### src/rtl/round_constant_sequencer.sv
// round_constant_sequencer: multicycle companion to the single-cycle
// round-constant instruction. It adds one round constant per enabled clock
// to a 7-bit state value, walking the round index with wrap-around, and
// returns the final value with a one-cycle done pulse.
module round_constant_sequencer #(
  parameter int DATA_W     = 7,
  parameter int NUM_ROUNDS = 12
) (
  input  logic        clk,
  input  logic        reset,
  input  logic        clk_en,
  input  logic        start,
  input  logic [31:0] dataa,
  input  logic [31:0] datab,
  output logic [31:0] result,
  output logic        done,
  output logic        busy
);

  typedef enum logic [1:0] {
    IDLE,
    RUN,
    FINISH
  } state_t;

  localparam logic [3:0] LAST_IDX = 4'(NUM_ROUNDS - 1);

  state_t              state;
  logic [DATA_W-1:0]   acc;
  logic [DATA_W-1:0]   result_q;
  logic [DATA_W-1:0]   round_const;
  logic [3:0]          idx;
  logic [3:0]          cnt;
  logic                unused_bits;

  // Operand bits above the fields we use are deliberately ignored.
  assign unused_bits = ^{dataa[31:DATA_W], datab[31:8]};

  // Final value is zero-extended onto the 32-bit result bus.
  assign result = {{(32 - DATA_W){1'b0}}, result_q};

  // Round-constant table; indices past the last entry reuse the last constant.
  always_comb begin
    round_const = DATA_W'(7'h22);
    case (idx)
      4'd0:    round_const = DATA_W'(7'h5A);
      4'd1:    round_const = DATA_W'(7'h34);
      4'd2:    round_const = DATA_W'(7'h73);
      4'd3:    round_const = DATA_W'(7'h66);
      4'd4:    round_const = DATA_W'(7'h57);
      4'd5:    round_const = DATA_W'(7'h35);
      4'd6:    round_const = DATA_W'(7'h71);
      4'd7:    round_const = DATA_W'(7'h62);
      4'd8:    round_const = DATA_W'(7'h5F);
      4'd9:    round_const = DATA_W'(7'h25);
      4'd10:   round_const = DATA_W'(7'h51);
      default: round_const = DATA_W'(7'h22);
    endcase
  end

  // Controller: latch operands on start, accumulate one constant per enabled
  // clock while counting down, then publish the result with a done pulse.
  always_ff @(posedge clk or posedge reset) begin
    if (reset) begin
      state    <= IDLE;
      acc      <= '0;
      idx      <= '0;
      cnt      <= '0;
      result_q <= '0;
      done     <= 1'b0;
      busy     <= 1'b0;
    end else if (clk_en) begin
      done <= 1'b0;
      case (state)
        IDLE: begin
          if (start) begin
            acc   <= dataa[DATA_W-1:0];
            idx   <= datab[3:0];
            cnt   <= datab[7:4];
            busy  <= 1'b1;
            state <= (datab[7:4] == 4'd0) ? FINISH : RUN;
          end
        end
        RUN: begin
          acc <= acc + round_const;
          idx <= (idx >= LAST_IDX) ? 4'd0 : idx + 4'd1;
          cnt <= cnt - 4'd1;
          if (cnt == 4'd1) begin
            state <= FINISH;
          end
        end
        FINISH: begin
          result_q <= acc;
          done     <= 1'b1;
          busy     <= 1'b0;
          state    <= IDLE;
        end
        default: begin
          state <= IDLE;
        end
      endcase
    end
  end

endmodule

### config.mk
export PLATFORM = ihp-sg13g2
export DESIGN_NAME = round_constant_sequencer
export DESIGN_NICKNAME = d
export VERILOG_FILES = /design/src/rtl/round_constant_sequencer.sv
export SDC_FILE = /design/constraint.sdc
export NUM_CORES = 1
export LEC_CHECK = 0
export BUFFER_PORTS_ARGS = -buffer_cell sg13g2_buf_2
export CORE_MARGIN = 20
export CORE_UTILIZATION = 53
export CTS_CLUSTER_SIZE = 5
export DETAILED_ROUTE_END_ITERATION = 7
export PLACE_DENSITY = 0.95
export SETUP_SLACK_MARGIN = 0.15
export SYNTH_ARGS = -nofsm -noshare
export SYNTH_HDL_FRONTEND = slang
export SYNTH_SLANG_ARGS = --single-unit
### constraint.sdc
create_clock -name clk -period 2.45 [get_ports clk]
set_clock_uncertainty 0.05 [all_clocks]
set_input_delay 0.1225 -clock clk [delete_from_list [all_inputs] [get_ports clk]]
set_output_delay 0.1225 -clock clk [all_outputs]
set_load 0.01 [all_outputs]
---- Word-level counts from Yosys, hierarchy flattened ----
Memories as Yosys holds them, arrays and structs flattened.
Index checks and enable logic that the tools add are counted.
storage, ports and cells
  register bits ........................... 26
  bits in latches ......................... 0
  bits in writable memories ............... 0
  memory bits (read-only) ................. 112
  input bits .............................. 68
  output and inout port bits .............. 34
  word-level logic and storage cells ...... 39
  memories kept ........................... 1
operators by class
  $add $sub $neg .......................... 3
  $mul .................................... 0
  divide/modulo/power cells ............... 0
  magnitude comparators ................... 1
  equal/unequal tests ..................... 5
  shift-type cells ........................ 0
  multiplexer cells ....................... 14
  bitwise gates (word level) .............. 0
  reductions and logical operators ........ 8
memories
  memory            words  width  read ports  clocked after Yosys merged registers in  wr ports  RTL line  RTL
  (name not given)  16     7      1           0                                        0         45        case (idx)
operators with widths
  operator                                                  number
  one-hot mux 4 bit (2 select lines)                        2
  one-hot mux 7 bit (2 select lines)                        1
  two-way mux 4 bit                                         3
  AND reduction 3 bit                                       3
  adder 7 bit                                               1
  two-way mux 7 bit                                         1
  two-way mux 2 bit                                         3
  adder 4 x 1 -> 4 bit, second input constant               1
  == test 4 x 1 -> 1 bit, second input constant             1
  greater-or-equal comparator 4 bit, second input constant  1
  logical NOT 4 bit                                         1
  != test 2 bit, second input constant                      2
  one-hot mux 2 bit (2 select lines)                        1
  nonzero test 2 bit                                        2
  subtractor 4 x 1 -> 4 bit, second input constant          1
  == test 2 x 1 -> 1 bit, second input constant             1
  == test 2 bit, second input constant                      1
  logical NOT 2 bit                                         1
  two-way mux 1 bit                                         2
  one-hot mux 1 bit (2 select lines)                        1
  AND reduction 2 bit                                       1

---- Logic depth before layout (Yosys ltp) ----
Gate-level depths: netlist (run 1).
  depth in word-level cells ............... 4
  mapped depth ............................ 9
  mapped depth without buffers ............ 7

---- Least setup slack after synthesis (run 1) ----
OpenSTA, ideal clock, no wires.
  kind .................................... reg-to-reg
  start ................................... register idx[3]
  end ..................................... register acc[6]
  library setup time ...................... 135 ps
  data arrival time ....................... 1145 ps
  required time ........................... 2265 ps
  slack ................................... 1120 ps
  cell stages (with the launch flop) ...... 9
  buffers on the path ..................... 1
  period minus slack after synthesis ...... 1330 ps
  cell sequence ........................... dfrbpq_1 -> buf_16 -> nand2b_1 -> a21oi_1 -> o21ai_1 -> nand4_1 -> and3_1 -> mux2_1 -> nor4_2
on the way
  longest elaborated chain between the ends .. 3
RTL lines
  element                             RTL line  RTL
  start, declared                     32        logic [3:0] idx;
  start signal, assigned              78        idx <= datab[3:0];
  start signal, assigned              86        idx <= (idx >= LAST_IDX) ? 4'd0 : idx + 4'd1;
  memory read (16 x 7 bit)            n/a
  adder 7 bit                         85        acc <= acc + round_const;
  one-hot mux 7 bit (2 select lines)  74        case (state)
  end signal, assigned                77        acc <= dataa[DATA_W-1:0];
  end signal, assigned                85
  end, declared                       29        logic [DATA_W-1:0] acc;
No other way between the ends.
A chain may end at the register's enable or synchronous reset.

---- Final worst setup path (run 1) ----
  start ................................... register idx[0]
  end ..................................... register acc[6]
The elaborated chain is that of the path after synthesis.

==> results of run 1 <==
logic make-up after synthesis:
family          count (synthesis)
mux                             4
buf+inv                        59
compound gates                 69
other cells                     1
flops                          26
xor+xnor                        4
simple gates                  116
placed cells by master (no fill, tap or decap):
cell type / synthesis / routed
sg13g2_o21ai_1: 31 / 31
sg13g2_buf_2: 4 / 27
sg13g2_nand2_1: 26 / 26
sg13g2_dfrbpq_1: 26 / 26
sg13g2_tielo: 1 / 25
sg13g2_buf_1: 36 / 24
sg13g2_nor2_1: 20 / 20
sg13g2_inv_1: 17 / 19
sg13g2_a21oi_1: 19 / 19
sg13g2_nor3_1: 14 / 14
sg13g2_a22oi_1: 13 / 13
sg13g2_nand3_1: 12 / 12
sg13g2_nand2b_1: 9 / 9
sg13g2_nand4_1: 8 / 8
sg13g2_or2_1: 5 / 5
sg13g2_nor4_1: 5 / 5
sg13g2_buf_4: 0 / 5
sg13g2_and2_1: 4 / 4
sg13g2_mux2_1: 4 / 4
sg13g2_xor2_1: 4 / 4
sg13g2_nor2b_1: 3 / 3
sg13g2_and3_1: 3 / 3
sg13g2_a221oi_1: 3 / 3
sg13g2_a21o_1: 3 / 3
sg13g2_nand3b_1: 2 / 2
sg13g2_or3_1: 2 / 2
sg13g2_and4_1: 2 / 2
sg13g2_nor4_2: 1 / 1
worst max-delay path: stages, from the launching register on:
cell and delay, ps:
sg13g2_dfrbpq_1 220, sg13g2_buf_1 160, sg13g2_or2_1 170, sg13g2_nor2_1 180, sg13g2_a21oi_1 140, sg13g2_a21oi_1 130, sg13g2_and3_1 190, sg13g2_mux2_1 180
sg13g2_nor4_2 120
area by class of cell:
cell class              count  area [um^2]
multi-input cells         193         1850
repair buffers             51          419
inverters                  17         92.5
tie cells                  25          181
clock inverters             2         10.9
flip-flops and latches     26         1270
clock buffers               5         72.6
fillers                   382         2620
power by group:
group | switching (W) | internal (W)
Combinational | 0.000712 | 0.000467
Sequential | 0.000105 | 0.000836
Clock | 0.0000931 | 0.0000780
Total | 0.000910 | 0.00138
metal layers:
metal   vias up  GRT usage  part of all wire
Metal1     1022          -                 -
Metal2      907      0.172              0.50
Metal3       76      0.104              0.44
Metal4        2    0.00402             0.057
Metal5        -          0            0.0034
sequential cells by signal, summed over array words and instances, names as in the netlist:
name / count
acc: 7
busy: 1
cnt: 4
done: 1
idx: 4
result_q: 7
state: 2
stage by stage:
step / worst slack [ps] / hold slack [ps] / power, W / util / area (um^2)
final: 757 / 36.8 / 0.00229 / 0.598 / 3900
after global routing: 613 / 31.7 / 0.00245 / 0.598 / 3900
after CTS: 790 / 22.5 / 0.00227 / 0.598 / 3900
after detailed placement: 812 / 225 / 0.00210 / 0.586 / 3820
after global placement: 859 / 220 / 0.00204 / 0.586 / 3820
after floorplan: 1120 / 141 / 0.00188 / - / 3780
path summary, 6_finish.rpt:
| kind | start | endpoint | slack (ps) | depth (start not counted) |
|---|---|---|---|---|
| setup / recovery | idx[0] | acc[6] | 760 | 8 |
| hold / removal | clk_en | state[0] | 40 | 2 |
| setup reg to reg | idx[0] | acc[6] | 760 | 8 |
| hold reg to reg | result_q[3] | result_q[3] | 240 | 2 |
| max in group asynchronous | reset | state[1] | 1740 | 4 |
| min in group asynchronous | reset | result_q[3] | 130 | 2 |
==> reports/qor.yml, run 1 <==
outcome: "completed"
route.layer.metal2.wl_um: 3700
clock_tree.buffer_depth: 2
drt_pass1_iterations: 4
grt.overflow.total: 0
synth_ff_type: "sg13g2_dfrbpq_1"
cts_root_buffer: "sg13g2_buf_4"
io_buffer_count: 27
synth_top_area_share: 0.353
route.metal4.wl_um: 423
power.density_nw_per_um2: 588
path_max_fanout: 8
chipHeight_um: 123
worst-slew-pin-transition_ps: 287
post_drt_wl_per_cell_um: 23.4
finalSetupTns_ps: 0
synthMostInstantiatedCell: "sg13g2_buf_1"
cts_resized: 0
netlist_area_um2: 3610
routed_wirelength_um: 7450
drv_fanout: 0
netlist.top_cell.by_area: "sg13g2_dfrbpq_1"
synth_simple_gate_area_share: 0.288
synth_cell_types: 28
placed_cells: 312
timing.critical_path.from_type: "register"
setup_viol: 0
synth_comb_area_leader: "simple AND/OR/NAND/NOR gates"
yosys_warnings: 1
grt_max_degree: 9
cts_tree: "built"
nNetsFinal: 387
core_area_um2: 6520
synth_area_per_cell_um2: 12.9
yosys-top-cells-count: "sg13g2_buf_1 (36), sg13g2_o21ai_1 (31), sg13g2_dfrbpq_1 (26), sg13g2_nand2_1 (26), sg13g2_nor2_1 (20)"
clk_transition_reported_paths_ps: 50
post_route_cells_drive_above_1_share: 0.103
cts_max_level: 2
share_of_synthesized_area_spent_on_multiplexers: 0.0201
fp-row-count: 21
synth.ff_latch_count: 26
diodes: 0
total_leakage_power_nw: 177
detail_route.vias_per_cell: 6.29
timing.critical_path.required_ps: 2460
initial_antenna_violation_count: 0
period_share: 0.691
synth-compound-area-share: 0.187
groute.usage.overall: 0.0678
tap-cell-count: 0
synth-seq-area-share: 0.353
maxCapViolCount: 0
detailedPlacementHpwl_um: 5990
ant_nets: 0
fp.dieArea_um2: 15000
finalNonFillerCells: 319
crit_type: "reg -> reg"
slew_violations: 0
vias: 2007
synth_xor_area_frac: 0.0161
dr.first_iter.drc_count: 183
total_cts_buffers: 5
critPathArrivalTime_ps: 1710
ioPinCount: 102
initial_utilization: 0.554
finalWeightedCongestion: 0.530
synthToLayoutAreaGrowth_pct: 7.99
clock_sink_count: 26
hp-class: "in -> reg"
die_width_um: 123
syn-instance-count: 279
max-vdd-ir-drop_mv: 4.60
route.metal3.wl_um: 3300
final.min_clock_period_ps: 1690
timing.max_slew.rel_slack: 0.885
detail_route.drc_violations: 0
end_kind: "register"
first_pass_grt_wire_length_um: 11900
rsz0062_at_grt: "false"
cts.repair_timing.setup_buffer_count: 0
final_hold_viol_count: 0
worst_skew_pair.late_latency_ps: 200
ctsHoldBuffers: 0
via_count_of_the_first_global_routing_pass: 1938
synth_area_leaders: "sg13g2_dfrbpq_1 (35%), sg13g2_o21ai_1 (7.8%), sg13g2_buf_1 (7.2%)"
timing.fmax_mhz: 591
Note: power is estimated with default switching activity, not from simulation.
==> run 2: changes to the inputs <==
--- a/config.mk
+++ b/config.mk
@@ -5,12 +5,13 @@
 export SDC_FILE = /design/constraint.sdc
 export NUM_CORES = 1
 export LEC_CHECK = 0
+export ABC_AREA = 1
 export BUFFER_PORTS_ARGS = -buffer_cell sg13g2_buf_2
 export CORE_MARGIN = 20
-export CORE_UTILIZATION = 53
+export CORE_UTILIZATION = 47
 export CTS_CLUSTER_SIZE = 5
 export DETAILED_ROUTE_END_ITERATION = 7
-export PLACE_DENSITY = 0.95
+export PLACE_DENSITY = 0.9
 export SETUP_SLACK_MARGIN = 0.15
 export SYNTH_ARGS = -nofsm -noshare
 export SYNTH_HDL_FRONTEND = slang
==> constraint.sdc (replaced) <==
create_clock -name clk -period 1.57 [get_ports clk]
set_clock_uncertainty 0.05 [all_clocks]
set_input_delay 0.0785 -clock clk [delete_from_list [all_inputs] [get_ports clk]]
set_output_delay 0.0785 -clock clk [all_outputs]
set_load 0.01 [all_outputs]
==> run 2 against run 1 <==
  * Clock power increased by 57%
  * Sequential share of layout area grew 2.8 points
  * Die area down 4.1%
  * Critical endpoint is now acc[5]
  * Highest routed layer is now Metal4
==> reports/qor.yml, run 2 <==
worst-slew-pin-transition_ps: 378  # +90.7 ps
total_leakage_power_nw: 171  # -3.6%
die_width_um: 120  # -2.1%
core_area_um2: 6020  # -7.5%
vias: 1478  # -26%
final.min_clock_period_ps: 1510  # -182 ps
timing.max_slew.rel_slack: 0.849  # -0.0362
grt_max_degree: 9  # unchanged
post_drt_wl_per_cell_um: 21.9  # -6.4%
setup_viol: 0  # unchanged
end_kind: "register"
netlist_area_um2: 3010  # -17%
synth_ff_type: "sg13g2_dfrbpq_1"
timing.critical_path.required_ps: 1610  # -850 ps
syn-instance-count: 219  # -22%
hp-class: "in -> reg"
synth_area_leaders: "sg13g2_dfrbpq_1 (42%), sg13g2_o21ai_1 (7.8%), sg13g2_buf_1 (6.5%)"
tap-cell-count: 0  # unchanged
io_buffer_count: 27  # unchanged
post-route-util: 0.600  # +0.00156
detail_route.drc_violations: 0  # unchanged
timing.fmax_mhz: 662  # +12%
ioPinCount: 102  # unchanged
detailedPlacementHpwl_um: 4740  # -21%
diodes: 0  # unchanged
power.density_nw_per_um2: 947  # +61%
finalSetupTns_ps: 0  # unchanged
cts_max_level: 2  # unchanged
outcome: "completed"
fp.dieArea_um2: 14400  # -4.1%
ant_nets: 0  # unchanged
reg_top3: "acc x7, result_q x7"
maxCapViolCount: 0  # unchanged
chipHeight_um: 120  # -2.1%
path_max_fanout: 4  # -4
groute.usage.overall: 0.0607  # -0.00708
crit_type: "reg -> reg"
initial_antenna_violation_count: 0  # unchanged
routed_wirelength_um: 6190  # -17%
yosys-top-cells-count: "sg13g2_buf_1 (27), sg13g2_dfrbpq_1 (26), sg13g2_o21ai_1 (26)"
detail_route.vias_per_cell: 5.22  # -17%
slew_violations: 0  # unchanged
synth_area_per_cell_um2: 13.7  # +6.1%
netlist.top_cell.by_area: "sg13g2_dfrbpq_1"
initial_utilization: 0.499  # -0.0548
cts_root_buffer: "sg13g2_buf_4"
drt_pass1_iterations: 4  # unchanged
fp-row-count: 20  # -4.8%
post_route_cells_drive_above_1_share: 0.230  # +0.126
grt.overflow.total: 0  # unchanged
mostFrequentLayoutCell: "sg13g2_buf_1"
yosys_warnings: 1  # unchanged
synth.ff_latch_count: 26  # unchanged
max-vdd-ir-drop_mv: 5.29  # +15%
hold_slack_ps: 36.7  # -0.0524 ps
timing.critical_path.from_type: "register"
worst_skew_pair.late_latency_ps: 200  # about the same
first_pass_grt_wire_length_um: 9560  # -19%
most-common-layout-cells: "sg13g2_buf_1 (32), sg13g2_buf_2 (27), sg13g2_o21ai_1 (26), sg13g2_tielo (25), sg13g2_nand2_1 (23)"
total_cts_buffers: 5  # unchanged
via_count_of_the_first_global_routing_pass: 1508  # -22%
drv_fanout: 0  # unchanged
clk_transition_reported_paths_ps: 60  # about the same
nNetsFinal: 351  # -9.3%
global_route.peak_usage_layer: "Metal2"
grtUsagemetal2: 0.155  # -0.0162
synth_top_area_share: 0.423  # +0.0706
dr.first_iter.drc_count: 75  # -59%
final_hold_viol_count: 0  # unchanged
synth-seq-area-share: 0.423  # +0.0706
critPathArrivalTime_ps: 1550  # -160 ps
clock_sink_count: 26  # unchanged
rsz0062_at_grt: "true"
period_share: 0.962  # +0.271
clock_tree.buffer_depth: 2  # unchanged
synth_cell_types: 27  # -3.6%
synthMostInstantiatedCell: "sg13g2_buf_1"
cts_tree: "built"
globalRoutemetal3Util: 0.0950  # -0.00941
finalWeightedCongestion: 0.546  # +3.1%
metal4_usage: 0  # -0.00402
synthToLayoutAreaGrowth_pct: 20.1
==> run 2: changes by cell type in the layout (fill, tap and decap cells not counted), moves of 4 or more <==
cell	before	now
sg13g2_o21ai_1	31	26
sg13g2_nor3_1	14	2
sg13g2_dfrbpq_2	0	4
sg13g2_or2_1	5	0
sg13g2_nor2_1	20	14
sg13g2_dfrbpq_1	26	22
sg13g2_nand2_2	0	13
sg13g2_nand4_1	8	0
sg13g2_buf_1	24	32
sg13g2_a22oi_1	13	3
sg13g2_xnor2_1	0	8
sg13g2_nand2b_1	9	2
sg13g2_and2_1	4	0
==> run 2: worst max-delay path, cell delays in order, from the launching register on <==
cell and delay (ps):
sg13g2_dfrbpq_2 220, sg13g2_xor2_1 140, sg13g2_nand3_1 150, sg13g2_buf_1 110, sg13g2_nand2_2 30, sg13g2_o21ai_1 80
sg13g2_nand2_2 50, sg13g2_nand2_2 50, sg13g2_nand2_2 30, sg13g2_nand2_2 60, sg13g2_nand2_2 40, sg13g2_nand2_2 60
sg13g2_buf_1 80, sg13g2_xnor2_1 90, sg13g2_a21o_1 120, sg13g2_o21ai_1 30
==> run 2: power by group <==
| part | total, W | switching [W] | internal, W |
|---|---|---|---|
| Clock | 0.000269 | 0.000147 | 0.000122 |
| Combinational | 0.00163 | 0.000908 | 0.000718 |
| Sequential | 0.00153 | 0.000182 | 0.00135 |
| Total | 0.00342 | 0.00124 | 0.00219 |
==> run 2: path summary, 6_finish.rpt <==
kind                             start           to  slack, ps  cells past startpoint
min in group asynchronous        reset     state[0]        190                      2
max in group asynchronous        reset  result_q[5]        990                      3
min reg2reg                result_q[4]  result_q[4]        240                      2
min                           datab[2]       idx[2]         40                      3
max                             idx[1]       acc[5]         60                     15
max reg2reg                     idx[1]       acc[5]         60                     15
==> run 2: stage by stage <==
step                      cell area, um^2  instances  setup WS, ps  power [W]
final                                3610        283          59.1    0.00342
after global routing                 3610        283         -54.6    0.00368
after CTS                            3510        271          99.3    0.00331
after detailed placement             3310        253          8.64    0.00295
after global placement               3310        253          77.8    0.00287
after floorplan                      3180        243           196    0.00260
==> run 2: cells by family (layout without fill, tap and decap cells) <==
| logic type | after synthesis | after routing | share of synthesized area |
|---|---|---|---|
| buffers and inverters | 53 | 93 | 0.135 |
| xor gates and xnor gates | 9 | 9 | 0.0434 |
| and+or+nand+nor | 74 | 74 | 0.208 |
| AOI/OAI and AO/OA | 54 | 54 | 0.175 |
| muxes | 2 | 2 | 0.0121 |
| other | 1 | 25 | 0.00241 |
| DFF | 26 | 26 | 0.423 |
==> run 2: final cells by class <==
cell class                      count  area [um^2]
Clock buffer                        5         72.6
Multi-Input combinational cell    139         1350
Fill cell                         325         2410
Tie cell                           25          181
Sequential cell                    26         1280
Timing Repair Buffer               64          561
Clock inverter                      2         10.9
Inverter                           22          160
==> run 2: what timing repair did <==
action | CTS | global route
pin swaps | 4 | 6
gates resized for setup | 7 | 5
endpoints found under the setup margin | 4 | 6
setup buffers | 10 | 12
hold endpoints to repair | 1 | 0
hold buffers | 1 | 0
gates cloned | 0 | 0
==> run 2: per-layer routing <==
metal   vias to the layer above  wire length [um]  share of wire
Metal3                       31              2630           0.43
Metal5                        -                 0              0
Metal4                        0               186          0.030
Metal1                      813                 -              -
Metal2                      634              3370           0.54
==> run 3: changes to the inputs <==
==> constraint.sdc (replaced) <==
create_clock -name clk -period 1.6 [get_ports clk]
set_clock_uncertainty 0.05 [all_clocks]
set_input_delay 0.08 -clock clk [delete_from_list [all_inputs] [get_ports clk]]
set_output_delay 0.08 -clock clk [all_outputs]
set_load 0.01 [all_outputs]
==> run 3 against run 2 <==
  * Cell area increased by 2.1%
  * Total power increased by 1.2%
  * Die area unchanged
  * Combinational power increased by 6%
  * Register-to-register slack got worse by 60 ps
  * Sequential power decreased by 3%
  * Wire length increased by 0.84%
  * Highest routed layer unchanged
==> reports/qor.yml, run 3 (synthesis gave the netlist of run 2 again) <==
most-common-layout-cells: "sg13g2_buf_2 (34), sg13g2_buf_1 (31), sg13g2_o21ai_1 (26), sg13g2_tielo (25), sg13g2_dfrbpq_1 (22)"
hold_slack_ps: 43.5  # +6.76 ps
setup_viol: 0  # unchanged
r2r-start: "idx[3]"
groute.usage.overall: 0.0602  # -0.000434
crit_path_cell_trace: "inv_8 -> nand2_2 -> buf_1 -> buf_1 -> buf_1 -> buf_1 -> buf_1 -> buf_2 -> buf_1 -> buf_1 -> buf_2 -> buf_2 -> buf_2 -> nand2_2 -> nor2_2 -> a221oi_1 -> a21oi_1"
timing.critical_path.required_ps: 1630  # +20 ps
diodes: 0  # unchanged
ioPinCount: 102  # unchanged
final.min_clock_period_ps: 1600  # +85.2 ps
cts_max_level: 2  # unchanged
grt_max_degree: 9  # unchanged
end_kind: "register"
post_drt_wl_per_cell_um: 21.6  # -1.3%
finished_cell_area_um2: 3690  # +2.1%
fp.dieArea_um2: 14400  # unchanged
dr.first_iter.drc_count: 128  # +71%
clock_tree.buffer_depth: 2  # unchanged
final_hold_viol_count: 0  # unchanged
layout.filler_cells: 316  # -2.8%
cts_root_buffer: "sg13g2_buf_4"
detailedPlacementHpwl_um: 4660  # -1.7%
power.density_nw_per_um2: 939  # -0.90%
placed_cell_area_um2: 3290  # -0.66%
clk_transition_reported_paths_ps: 50  # about the same
detail_route.vias_per_cell: 5.36  # +2.6%
core_area_um2: 6020  # unchanged
worst-slew-pin-transition_ps: 374  # -3.82 ps
timing.fmax_mhz: 627  # -5.3%
chipHeight_um: 120  # unchanged
metal4_usage: 0.00134  # +0.00134
fin_ws_ps: 3.85  # -55.2 ps
crit_type: "reg -> reg"
delay_of_the_slowest_cell_on_the_worst_path_ps: 230  # about the same
drv_fanout: 0  # unchanged
io_buffer_count: 27  # unchanged
fp-row-count: 20  # unchanged
post-place-ws_ps: 26.5  # +17.9 ps
drt_pass1_iterations: 4  # unchanged
worst_skew_pair.late_latency_ps: 190  # about the same
vias: 1549  # +4.8%
clock_sink_count: 26  # unchanged
hp-class: "in -> reg"
timing.critical_path.from_type: "register"
crit_path_start: "idx[3]"
maxCapViolCount: 0  # unchanged
via_count_of_the_first_global_routing_pass: 1577  # +4.6%
period_share: 0.998  # +0.0352
post_route_cells_drive_above_1_share: 0.253  # +0.0229
routed_wirelength_um: 6240  # +0.84%
tap-cell-count: 0  # unchanged
grtUsagemetal2: 0.148  # -0.00706
total_leakage_power_nw: 169  # -1.2%
first_pass_grt_wire_length_um: 9530  # -0.30%
hold_path_startpoint: "datab[7]"
post-route-util: 0.613  # +0.0127
timing.max_slew.rel_slack: 0.851  # +0.00152
outcome: "completed"
finalWeightedCongestion: 0.546  # about the same
critPathArrivalTime_ps: 1620  # +70 ps
initial_utilization: 0.499  # unchanged
globalRoutemetal3Util: 0.0978  # +0.00277
grt.overflow.total: 0  # unchanged
slew_violations: 0  # unchanged
detail_route.drc_violations: 0  # unchanged
initial_antenna_violation_count: 0  # unchanged
max-vdd-ir-drop_mv: 7.68  # +45%
reg_top3: "acc x7, result_q x7"
ant_nets: 0  # unchanged
critical-path-slowest-cell: "sg13g2_dfrbpq_2"
setup.reg_to_reg.worst_slack_ps: 4  # -60 ps
mostFrequentLayoutCell: "sg13g2_buf_2"
cts_tree: "built"
die_width_um: 120  # unchanged
timing.critical_path.mode_cell: "sg13g2_buf_1"
total_cts_buffers: 5  # unchanged
synthToLayoutAreaGrowth_pct: 22.7
global_route.peak_usage_layer: "Metal2"
path_max_fanout: 4  # unchanged
nNetsFinal: 357  # +1.7%
rsz0062_at_grt: "true"
[run 3: cell types whose count changed in the layout (fill, tap and decap cells not counted)]
| cell | previous run | this run |
|---|---|---|
| sg13g2_buf_2 | 27 | 34 |
| sg13g2_nand2_2 | 13 | 15 |
| sg13g2_buf_4 | 8 | 6 |
| sg13g2_buf_8 | 1 | 3 |
| sg13g2_a21oi_2 | 1 | 0 |
| sg13g2_nand2_1 | 23 | 21 |
| sg13g2_buf_1 | 32 | 31 |
| sg13g2_a21oi_1 | 16 | 17 |
[run 3: repair_timing]
action | CTS | global route
setup buffers | 21 | 8
hold buffers | 1 | 0
hold endpoints to repair | 1 | 0
resized for setup | 7 | 14
pin swaps | 7 | 5
setup endpoints to repair | 2 | 12
[run 3: worst paths after layout]
kind,endpoint,cells past startpoint
worst max-delay path,idx[3],17
max in group asynchronous,acc[0],4
min in group asynchronous,done,2
worst min-delay path,cnt[3],3
worst min register to register,result_q[5],2
worst max register to register,idx[3],17
[run 3: area by class of cell]
type                       count  area (um^2)  area share
multi-input combinational    139         1350       0.366
sequential                    26         1280       0.347
timing repair buffer          70          635       0.172
tie                           25          181      0.0492
inverter                      22          160      0.0433
clock buffer                   5         72.6      0.0197
clock inverter                 2         10.9     0.00295
[run 3: power breakdown]
| group | switching, W | internal, W |
|---|---|---|
| sequential | 0.000165 | 0.00132 |
| clock | 0.000134 | 0.000119 |
| combinational | 0.000948 | 0.000778 |
| total | 0.00125 | 0.00222 |
[run 3: worst max-delay path: cells and delay by family, from the launching register on]
family / cells / cell delay, ps
compound gates: 2 / 230
buf+inv: 12 / 810
flops: 1 / 230
simple gates: 3 / 140
[run 3: per-layer routing]
metal   wire length [um]  vias up
Metal5                 0        -
Metal4               342        0
Metal3              2690       59
Metal2              3210      664
Metal1                 -      826
[run 3: metrics by stage]
| stage | cells | setup TNS (ps) | power [W] |
|---|---|---|---|
| global placement | 252 | 0 | 0.00280 |
| global route | 289 | -232 | 0.00371 |
| floorplan | 243 | 0 | 0.00255 |
| detailed placement | 252 | 0 | 0.00286 |
| CTS | 281 | 0 | 0.00329 |
| finish | 289 | 0 | 0.00346 |
